<file path="src/rtl/fetch_stage_pkg.sv">
// Shared widths, the NOP encoding and the credit helper for the fetch stage.
package fetch_stage_pkg;

  localparam int ADDR_W_DEF  = 16;
  localparam int INSTR_W_DEF = 32;
  localparam logic [31:0] NOP = 32'h0000_0000;

  // Slots committed next cycle: queued words plus the in-flight read, minus a word leaving now.
  function automatic logic [2:0] credit_used(input logic [1:0] count,
                                             input logic       req,
                                             input logic       pop);
    return {1'b0, count} + {2'b00, req} - {2'b00, pop};
  endfunction

endpackage

</file>
<file path="src/rtl/fetch_fifo2.sv">
// Two-entry FIFO holding fetched {instr, pc} words; flush empties it in one cycle.
module fetch_fifo2 #(
  parameter int W = 48
) (
  input  logic         clk,
  input  logic         rst,
  input  logic         push,
  input  logic         pop,
  input  logic         flush,
  input  logic [W-1:0] din,
  output logic [1:0]   count,
  output logic [W-1:0] head
);

  logic [W-1:0] mem_q [2];
  logic [W-1:0] mem_d [2];
  logic         wr_q, wr_d;
  logic         rd_q, rd_d;
  logic [1:0]   count_q, count_d;

  always_comb begin
    mem_d   = mem_q;
    wr_d    = wr_q;
    rd_d    = rd_q;
    count_d = count_q;
    if (flush) begin
      wr_d    = 1'b0;
      rd_d    = 1'b0;
      count_d = 2'd0;
    end else begin
      if (push) begin
        mem_d[wr_q] = din;
        wr_d        = ~wr_q;
      end
      if (pop) begin
        rd_d = ~rd_q;
      end
      count_d = count_q + {1'b0, push} - {1'b0, pop};
    end
  end

  always_ff @(posedge clk) begin
    if (rst) begin
      mem_q[0] <= '0;
      mem_q[1] <= '0;
      wr_q     <= 1'b0;
      rd_q     <= 1'b0;
      count_q  <= 2'd0;
    end else begin
      mem_q   <= mem_d;
      wr_q    <= wr_d;
      rd_q    <= rd_d;
      count_q <= count_d;
    end
  end

  // The credit rule in the parent must keep a full queue from ever seeing a push.
  always_ff @(posedge clk) begin
    if (!rst && !flush) begin
      assert (!(push && count_q == 2'd2));
    end
  end

  assign count = count_q;
  assign head  = mem_q[rd_q];

endmodule

</file>
<file path="src/rtl/fetch_stage.sv">
// Instruction fetch: drives the PC, tracks one in-flight imem read, queues words for decode.
module fetch_stage
  import fetch_stage_pkg::*;
#(
  parameter int ADDR_W  = ADDR_W_DEF,
  parameter int INSTR_W = INSTR_W_DEF
) (
  input  logic               clk,
  input  logic               rst,
  input  logic [ADDR_W-1:0]  pc_q,
  output logic               pc_en,
  output logic               pc_aload,
  output logic [ADDR_W-1:0]  pc_d,
  output logic [ADDR_W-1:0]  imem_addr,
  input  logic [INSTR_W-1:0] imem_rdata,
  input  logic               redir_valid,
  input  logic [ADDR_W-1:0]  redir_addr,
  output logic               if_valid,
  input  logic               if_ready,
  output logic [INSTR_W-1:0] if_instr,
  output logic [ADDR_W-1:0]  if_pc
);

  localparam int ENT_W = INSTR_W + ADDR_W;

  logic              req_q, req_d;
  logic [ADDR_W-1:0] req_pc_q, req_pc_d;
  logic [1:0]        count;
  logic [ENT_W-1:0]  head;
  logic              pop, issue, redir;

  // Issue stage: address goes out on pc_q, PC steps unless a redirect reloads it.
  always_comb begin
    redir    = redir_valid & ~rst;
    pop      = (count != 2'd0) & if_ready & ~rst;
    issue    = ~rst & ~redir_valid & (credit_used(count, req_q, pop) <= 3'd1);
    req_d    = issue;
    req_pc_d = issue ? pc_q : req_pc_q;
  end

  always_ff @(posedge clk) begin
    if (rst) begin
      req_q <= 1'b0;
    end else begin
      req_q <= req_d;
    end
  end

  always_ff @(posedge clk) begin
    req_pc_q <= req_pc_d;
  end

  // Return stage: registered read data lands in the queue unless a redirect discards it.
  fetch_fifo2 #(.W(ENT_W)) u_fifo (
    .clk   (clk),
    .rst   (rst),
    .push  (req_q),
    .pop   (pop),
    .flush (redir),
    .din   ({imem_rdata, req_pc_q}),
    .count (count),
    .head  (head)
  );

  assign pc_en     = issue;
  assign pc_aload  = redir;
  assign pc_d      = rst ? '0 : redir_addr;
  assign imem_addr = pc_q;
  assign if_valid  = ~rst & (count != 2'd0);
  assign if_instr  = rst ? INSTR_W'(NOP) : head[ENT_W-1:ADDR_W];
  assign if_pc     = rst ? '0 : head[ADDR_W-1:0];

endmodule
</file>
<file path="config.mk">
export PLATFORM = asap7
export DESIGN_NAME = fetch_stage
export DESIGN_NICKNAME = d
export VERILOG_FILES = /design/src/rtl/fetch_stage_pkg.sv /design/src/rtl/fetch_fifo2.sv /design/src/rtl/fetch_stage.sv
export SDC_FILE = /design/constraint.sdc
export NUM_CORES = 1
export LEC_CHECK = 0
export BUFFER_PORTS_ARGS = -buffer_cell BUFx2_ASAP7_75t_R
export CORE_MARGIN = 1
export CORE_UTILIZATION = 59
export CORNER = BC
export DETAILED_ROUTE_END_ITERATION = 7
export GPL_ROUTABILITY_DRIVEN = 0
export PLACE_DENSITY = 0.87
export SKIP_LAST_GASP = 1
export SYNTH_ARGS = -nofsm -noshare
export SYNTH_HDL_FRONTEND = slang
export SYNTH_SLANG_ARGS = --single-unit
</file>
<file path="constraint.sdc">
# times in ps, capacitances in fF
create_clock -name clk -period 240 [get_ports clk]
set_input_delay 48 -clock clk [delete_from_list [all_inputs] [get_ports clk]]
set_output_delay 48 -clock clk [all_outputs]
set_load 2 [all_outputs]
</file>
Word-level counts from Yosys, hierarchy flattened
Index checks and enable logic that the tools add are counted. W data, S select, Z words.

Add/subtract/negate cells: 4. Magnitude comparators: 4. Multiplexer cells: 9. Bitwise logic cells: 13. Reductions and logical operators: 4.

Operators with widths (number): $mux W48 (4); $bwmux W96 (1); $demux W48 S1 (1); $mux W16 (2); $mux W32 (1); $and A1 B1 Y1 (6); $not A1 Y1 (5); $ge A2 B2 Y1 const B (2); $not A1 Y2 (2); $add A2 B1 Y3 (1); $le A3 B1 Y1 const B (1); $sub A3 B1 Y3 (1); $add A2 B1 Y2 (1); $lt A2 B1 Y1 const B (1); $reduce_and A2 Y1 (1); $reduce_bool A2 Y1 (1); $reduce_or A2 Y1 (1); $sub A2 B1 Y2 (1); $logic_and A1 B1 Y1 (1).

Register bits after elaboration: 117. Input bits: 68. Output and inout bits: 83. Word-level logic and storage cells: 41.

Logic depth before layout (Yosys ltp)
Gate-level depths: netlist (run 1).

Word-level depth: 6. Mapped depth: 6. Depth with buffers taken out: 4.

Modules after synthesis
A second synthesis (run 1) with hierarchy kept.

Cell total of the unflattened synthesis: 672. Area, all modules: 86.430 um2.

By module, submodules not included: fetch_fifo2 (instances 1, cells each 500, area an instance 66.499 um2, seq. area each 29.160 um2); fetch_stage (instances 1, cells each 172, area an instance 19.931 um2, seq. area each 4.957 um2).

Worst setup path before layout (run 1)
OpenSTA, ideal clock, no wires.

Path type: input to output. Start: input if_ready. End: output pc_en. Data arrival time: 133.9 ps. Data required time: 192.0 ps. Slack: 58.1 ps. Stages: 5. Buffers on the path: 2. Cell sequence: OR2x2 -> AO22x2 -> BUFx6f -> AND2x4 -> BUFx12f.

Longest elaborated chain between the ends: 5.

RTL lines: start: declaration (line fetch_stage.sv:19) `input logic if_ready,`; $and A1 B1 Y1 (2 in a row) (line fetch_stage.sv:35) `pop = (count != 2'd0) & if_ready & ~rst;`; $sub A3 B1 Y3 (line fetch_stage_pkg.sv:12) `return {1'b0, count} + {2'b00, req} - {2'b00, pop};`; $le A3 B1 Y1 (line fetch_stage.sv:36) `issue = ~rst & ~redir_valid & (credit_used(count, req_q, pop) <= 3'd1);`; $and A1 B1 Y1 (line fetch_stage.sv:36); end: declaration (line fetch_stage.sv:11) `output logic pc_en,`.

Every way passes these cells.

Worst setup path in the final report (run 1)
Start: register u_fifo.rd_q. End: output if_pc[12].

Longest elaborated chain between the ends: 5.

RTL lines: start: declaration (line fetch_fifo2.sv:18) `logic rd_q, rd_d;`; start signal: assignment (line fetch_fifo2.sv:52) `rd_q <= rd_d;`; $not A1 Y2 (implied by the code) (line fetch_fifo2.sv:65) `assign head = mem_q[rd_q];`; $mux W48 (implied by the code) (3 in a row) (line fetch_fifo2.sv:65); $mux W16 (line fetch_stage.sv:71) `assign if_pc = rst ? '0 : head[ADDR_W-1:0];`; end: declaration (line fetch_stage.sv:21) `output logic [ADDR_W-1:0] if_pc`.

Every way passes these cells. The select of a mux whose other input is x is not followed.

==> summary.txt, run 1 <==
Synth
  – Synth warn: 1
  – FFs w/ async S/R, synth: 0
  – Synthesized area: 80.0 sq um
  – Ys flop type: DFFHQNx1
  – Post-synthesis simple-gate area fraction: 0.188
  – Syn avg cell area: 0.130 sq um
  – Xor and xnor area share after synthesis: 0.00401
  – Adder-cell share of the synthesized area: 0
  – Mapped Nets: 683
  – Yosys reg bits: 117
  – Count of different cell masters after synthesis: 25
  – Largest family of logic cells by synthesized area: compound AO/OA/AOI/OAI gates
  – Sequential area share after synthesis: 0.427
  – Post-synthesis cell count: 615
  – Complex-gate fraction of the synthesized area: 0.270

Detailed routing
  – DRC: 0
  – First DRT Iteration DRCs: 209
  – Number of iterations in the first detailed-routing pass: 3
  – Detail-routed via count per cell: 6.93
  – Wire per inst: 1.97 microns
  – Routed Antenna Nets: 0
  – Vias: 5887
  – Routed WL: 1670 microns

Hold path
  – Min-delay src: pc_q[6]
  – Hold Crit Class: primary input to flop

Timing
  – Hold WS: 3.29 ps
  – Fin. Hold Viols: 0
  – Final setup skew: 3.37 ps
  – Max Freq: 4100 MHz
  – Final setup margin: -3.62 ps
  – Slew headroom: 0.663
  – Slew Limit Fails: 0
  – RSZ-0062 raised after global routing: yes
  – Finish-stage setup viols: 38
  – Crit share post-route: 1.02
  – Worst slew pin tran: 108 ps
  – Final worst path period need: 244 ps

Worst setup path
  – Critical path fanouts, max: 21
  – CP Cell Sequence: BUFx6f > BUFx12f > NAND2x1 > OA211x2 > BUFx2
  – Crit. End Element: output pin
  – Setup crit start: u_fifo.rd_q
  – Reg-to-reg startpoint: req_q
  – FF-to-FF path depth: 4
  – CP Launch Type: flop
  – CP Class: flop to output pin
  – CP peak stage delay: 45 ps
  – Critical Path End: if_pc[12]
  – Reg2Reg Setup Slack: 50 ps
  – Reg-to-reg endpoint: u_fifo.mem_q[54]
  – Slowest-stage cell, CP: DFFHQNx2
  – Critical Path RT: 192 ps
  – Arrival @ worst endpoint: 196 ps

Die
  – Boundary Pins: 151
  – DIE AREA: 186 sq um
  – Die Ht: 13.6 microns
  – Core ar.: 132 sq um
  – Row count: 42
  – Die W: 13.6 microns
  – Initial Util: 0.608

Clock network
  – CTS sink count: 117
  – Clk buf depth: 2
  – Inserted Clock Buffers: 17
  – H-tree levels: 4
  – CTS tree: built
  – CTS Root Cell: BUFx4
  – Worst-Skew Late Latency: 61 ps
  – Reg clk slew, reported paths: 11 ps

Cells and area
  – Multi-input logic area: 37.4 sq um
  – Share of layout cells above drive strength 1: 0.584
  – Antenna Cells: 0
  – Seq. cell area: 34.1 sq um
  – Area Overhead vs Synth: 23.2%
  – Nets: 820
  – FILL cells: 611

Global route
  – GRT Resource Usage Total: 0.105
  – Global-route wire length before repair: 2490 microns
  – Grt total ovfl: 0
  – Largest net degree at the start of global routing: 46
  – Vias in the first global route: 5615

Pwr
  – PwrDens: 20700 nW/um^2
  – Peak supply drop: 8.62 mV
  – Leakage: 71.0 nW

Placement
  – HPWL Detailed: 1110 microns
  – Pre-CTS setup slack: 25.6 ps
  – Port bufs: 150

Status
  – Failing checks: setup timing
  – Outcome: finished, violations left

Run
  – Maxcap violations: 0
[cells in the mapped netlist, types with 4 or more instances]
cell type | n | share of area
BUFx6f | 7 | 0.013
OR2x2 | 33 | 0.036
AO21x1 | 8 | 0.0087
BUFx2 | 57 | 0.052
BUFx3 | 4 | 0.0044
AO21x2 | 9 | 0.011
OA211x2 | 146 | 0.21
AND2x2 | 20 | 0.022
AOI21x1 | 18 | 0.026
NAND2x1 | 113 | 0.12
INVx1 | 67 | 0.037
DFFHQNx1 | 117 | 0.43
[critical path, delay by kind of cell, from the launching register on]
family	cells	cell delay, ps
AND/OR/NAND/NOR	1	7
buffers and inverters	3	51
flip-flops	1	45
AO/OA/AOI/OAI	1	27
[repair_timing]
item | in CTS | in global routing
resized for setup | 6 | 39
setup endpoints to repair | 47 | 49
setup buffers | 3 | 4
pin swaps | 0 | 17
hold buffers | 2 | 6
gates cloned | 0 | 8
endpoints found under the hold margin | 2 | 6
[stage by stage]
stage | TNS (ps) | power, mW | instances | instance area (sq um) | util
3_3_place_gp | 0 | 1.07 | 794 | 89.0 | 0.676
2_1_floorplan | 0 | 1.02 | 615 | 80.0 | -
4_1_cts | -80.0 | 2.04 | 831 | 95.5 | 0.726
5_1_grt | -428 | 2.09 | 849 | 98.5 | 0.749
6_report | -70.2 | 2.04 | 849 | 98.5 | 0.749
3_5_place_dp | 0 | 1.08 | 794 | 89.0 | 0.676
[final cells by class]
cell class                 instances  share of cell area
sequential                       117               0.346
tap                               84              0.0249
timing repair buffer             188               0.158
clock buffer                      25              0.0544
inverter                          69              0.0311
multi-input combinational        359               0.379
clock inverter                     7             0.00607
[where the power goes]
| group | switching (mW) | internal, mW |
|---|---|---|
| clock | 0.327 | 0.648 |
| combinational | 0.104 | 0.130 |
| sequential | 0.0415 | 0.791 |
[state kept, by name (all words and copies together) (netlist names)]
name / count
u_fifo.count: 2
u_fifo.rd_q: 1
u_fifo.wr_q: 1
req_pc_q: 16
u_fifo.mem_q: 96
req_q: 1
[cells in the final DEF (no fill, tap or decap), types with 2 or more instances in the layout]
master / Yosys / routed
BUFx2: 57 / 149
OA211x2: 146 / 146
DFFHQNx1: 117 / 116
NAND2x1: 113 / 105
INVx1: 67 / 67
OR2x2: 33 / 33
BUFx3: 4 / 25
AND2x2: 20 / 20
AOI21x1: 18 / 18
BUFx10: 0 / 16
AO21x2: 9 / 9
BUFx6f: 7 / 9
NAND2x2: 0 / 8
AO21x1: 8 / 8
INVx3: 1 / 6
BUFx12: 0 / 4
BUFx12f: 1 / 4
BUFx4f: 1 / 3
AO211x2: 2 / 2
OA21x2: 2 / 2
AND3x1: 2 / 2
BUFx24: 0 / 2
INVx6: 0 / 2
[worst min-delay path by stage]
stage / end / depth (start not counted) / slack, ps
after floorplan: u_fifo.mem_q[0] / 2 / 50
after global placement: u_fifo.mem_q[23] / 2 / 51
after detailed placement: u_fifo.mem_q[16] / 2 / 51
after CTS: req_pc_q[4] / 2 / 0.2
after global routing: req_pc_q[9] / 2 / 0.6
final: req_pc_q[6] / 2 / 3
[logic make-up (layout without fill, tap and decap cells)]
group	count (synthesis)	after routing
flops	117	117
simple gates	171	171
compound gates	186	186
xor+xnor	2	2
buf+inv	139	289
[layer usage]
metal | GRT usage | routed length, microns | vias up
M1 | - | - | 2329
M2 | 0.216 | 580 | 3092
M3 | 0.208 | 834 | 367
M4 | 0.0448 | 171 | 99
M5 | 0.0457 | 84 | 0
M6 | 0 | 0 | 0
M7 | 0 | 0 | -
(Power assumes the default switching activity.)
==> inputs of run 2 (changes only) <==
==> constraint.sdc (replaced) <==
# times in ps, capacitances in fF
create_clock -name clk -period 240 [get_ports clk]
set_input_delay 48 -clock clk [delete_from_list [all_inputs] [get_ports clk]]
set_output_delay 48 -clock clk [all_outputs]
set_load 0.5 [all_outputs]
==> run 2 against run 1 <==
First-iteration DRC count is 11% lower. Flip-flop and latch count stayed put. Clock skew is 0.21 ps lower. Power is 5.8% lower. Clock power is 11% lower. Global-route usage is 0.41 points higher. Sequential share of layout area is 0.12 points higher. Wire length is 2.3% lower. Design area is 0.36% lower. Non-clock buffer count is 2 lower. The flow still finishes with violations (setup timing). Register-to-register slack better by 6 ps. Worst hold slack hardly changed.
==> summary.txt, run 2 (synthesis results as in run 1) <==
Global route
  – Vias in the first global route: 5640 (was 5615)
  – Largest net degree at the start of global routing: 73 (was 46)
  – Global-route wire length before repair: 2560 microns (was 2490 microns)
  – Grt total ovfl: 0 (unchanged)
  – GRT Resource Usage Total: 0.109 (was 0.105)

Placement
  – Port bufs: 150 (unchanged)
  – HPWL Detailed: 1080 microns (was 1110 microns)
  – Placed Cells incl. Taps: 794 (unchanged)

Cells and area
  – Commonest non-fill, non-tap cell in the layout: OA211x2 (was BUFx2)
  – Nets: 818 (was 820)
  – Most flop-heavy register: u_fifo.mem_q (unchanged)
  – Most frequent cells in the layout: 146 x OA211x2, 132 x BUFx2, 116 x DFFHQNx1 (was 149 x BUFx2, 146 x OA211x2, 116 x DFFHQNx1)
  – Antenna Cells: 0 (unchanged)
  – Post-Layout Cell Count: 846 (was 849)
  – Fin util: 0.746 (was 0.749)
  – FILL cells: 597 (was 611)
  – Multi-input logic area: 37.2 sq um (was 37.4 sq um)
  – Share of layout cells above drive strength 1: 0.579 (was 0.584)
  – Seq. cell area: 34.1 sq um (unchanged)
  – Area Overhead vs Synth: 22.8% (was 23.2%)
  – Max reg flops: 96 (unchanged)

Hold path
  – Worst Hold End: req_pc_q[15] (was req_pc_q[6])
  – Hold Path Stages: 2 (unchanged)
  – Hold Crit Class: primary input to flop (unchanged)
  – Min-delay src: pc_q[15] (was pc_q[6])

Detailed routing
  – Detail-routed via count per cell: 7.02 (was 6.93)
  – Routed Antenna Nets: 0 (unchanged)
  – First DRT Iteration DRCs: 187 (was 209)
  – Routed WL: 1630 microns (was 1670 microns)
  – Number of iterations in the first detailed-routing pass: 4 (was 3)
  – Vias: 5940 (was 5887)
  – DRC: 0 (unchanged)
  – Wire per inst: 1.93 microns (was 1.97 microns)

Timing
  – RSZ-0062 raised after global routing: yes (unchanged)
  – Crit share post-route: 1.02 (about the same)
  – Fin. Hold Viols: 0 (unchanged)
  – Hold WS: 3.31 ps (was 3.29 ps)
  – Final worst path period need: 244 ps (about the same)
  – Slew Limit Fails: 0 (unchanged)
  – Slew headroom: 0.650 (was 0.663)
  – Final setup margin: -3.79 ps (was -3.62 ps)
  – Worst slew pin tran: 112 ps (was 108 ps)
  – Max Freq: 4100 MHz (about the same)
  – Setup TNS: -100 ps (was -70.2 ps)
  – Finish-stage setup viols: 43 (was 38)
  – Final setup skew: 3.16 ps (was 3.37 ps)

Worst setup path
  – CP peak stage delay: 43 ps (was 45 ps)
  – Arrival @ worst endpoint: 196 ps (about the same)
  – Reg2Reg Setup Slack: 56 ps (was 50 ps)
  – Reg-to-reg startpoint: u_fifo.wr_q (was req_q)
  – FF-to-FF path depth: 5 (was 4)
  – CP Launch Type: flop (unchanged)
  – CP Class: flop to output pin (unchanged)
  – Critical path fanouts, max: 18 (was 21)
  – CP Cell Sequence: BUFx3 > BUFx12f > NAND2x1 > OA211x2 > BUFx2 (was BUFx6f > BUFx12f > NAND2x1 > OA211x2 > BUFx2)
  – Crit. End Element: output pin (unchanged)
  – Slowest-stage cell, CP: DFFHQNx2 (unchanged)
  – Critical Path RT: 192 ps (about the same)
  – Reg-to-reg endpoint: u_fifo.mem_q[8] (was u_fifo.mem_q[54])

Die
  – Die Ht: 13.6 microns (unchanged)
  – Row count: 42 (unchanged)
  – Boundary Pins: 151 (unchanged)
  – Core ar.: 132 sq um (unchanged)
  – DIE AREA: 186 sq um (unchanged)
  – Die W: 13.6 microns (unchanged)
  – Initial Util: 0.608 (unchanged)

Pwr
  – PwrDens: 19600 nW/um^2 (was 20700 nW/um^2)
  – Peak supply drop: 7.61 mV (was 8.62 mV)
  – Leakage: 71.5 nW (was 71.0 nW)

Clock network
  – Worst-Skew Late Latency: 61 ps (about the same)
  – Inserted Clock Buffers: 17 (unchanged)
  – Reg clk slew, reported paths: 10 ps (was 11 ps)
  – Clk buf depth: 2 (unchanged)
  – CTS tree: built (unchanged)
  – CTS Root Cell: BUFx4 (unchanged)
  – H-tree levels: 4 (unchanged)
  – CTS sink count: 117 (unchanged)

Status
  – Outcome: finished, violations left (unchanged)
  – Failing checks: setup timing (unchanged)

Run
  – Maxcap violations: 0 (unchanged)
run 2: changes by cell type in the layout (fill, tap and decap cells not counted), sizes merged:
| cell | previous run | this run |
|---|---|---|
| BUF | 213 | 217 |
| INV | 76 | 69 |
run 2: metrics by stage:
step           setup slack, ps  cell area, sq um  total power [mW]
6_report                 -3.79              98.2              1.92
5_1_grt                  -11.8              98.2              1.97
4_1_cts                  -2.37              97.1              1.92
3_5_place_dp              24.9              89.3              1.06
3_3_place_gp              27.4              89.3              1.06
2_1_floorplan             58.6              80.0              1.00
run 2: report_power, final:
group          internal (mW)  switching, mW
clock                  0.580          0.289
sequential             0.793         0.0401
combinational          0.131         0.0904
total                   1.50          0.419
run 2: worst max-delay path by stage:
| stage | startpoint | to | slack (ps) | cells past startpoint |
|---|---|---|---|---|
| 5_1_grt | u_fifo.rd_q | if_pc[10] | -12 | 5 |
| 6_report | u_fifo.rd_q | if_instr[14] | -4 | 5 |
| 2_1_floorplan | if_ready | pc_en | 59 | 5 |
| 3_3_place_gp | rst | if_instr[4] | 27 | 5 |
| 3_5_place_dp | rst | if_pc[14] | 25 | 5 |
| 4_1_cts | u_fifo.rd_q | if_instr[1] | -2 | 5 |
run 2: layer usage:
layer,vias to the layer above,wire (microns),global-route usage
M1,2324,-,-
M2,3095,564,0.231
M3,422,786,0.210
M4,99,195,0.0488
M5,0,85,0.0457
M6,0,0,0
M7,-,0,0
run 2: timing repair:
item,CTS,global route
gates cloned,7,0
hold buffers,0,7
hold endpoints to repair,0,7
setup buffers,2,5
resized for setup,55,3
pin swaps,32,9
setup endpoints to repair,48,49
run 2: worst max-delay path, delay by kind of cell, from the launching register on:
family                 cells  cell delay (ps)
AOI/OAI and AO/OA          1               27
buffers and inverters      3               48
DFF                        1               43
and+or+nand+nor            1                8
run 2: area by class of cell:
cell class | count | area share
Multi-Input combinational cell | 359 | 0.379
Tap cell | 84 | 0.0249
Sequential cell | 117 | 0.348
Timing Repair Buffer | 186 | 0.164
Clock buffer | 31 | 0.0535
Inverter | 69 | 0.0312
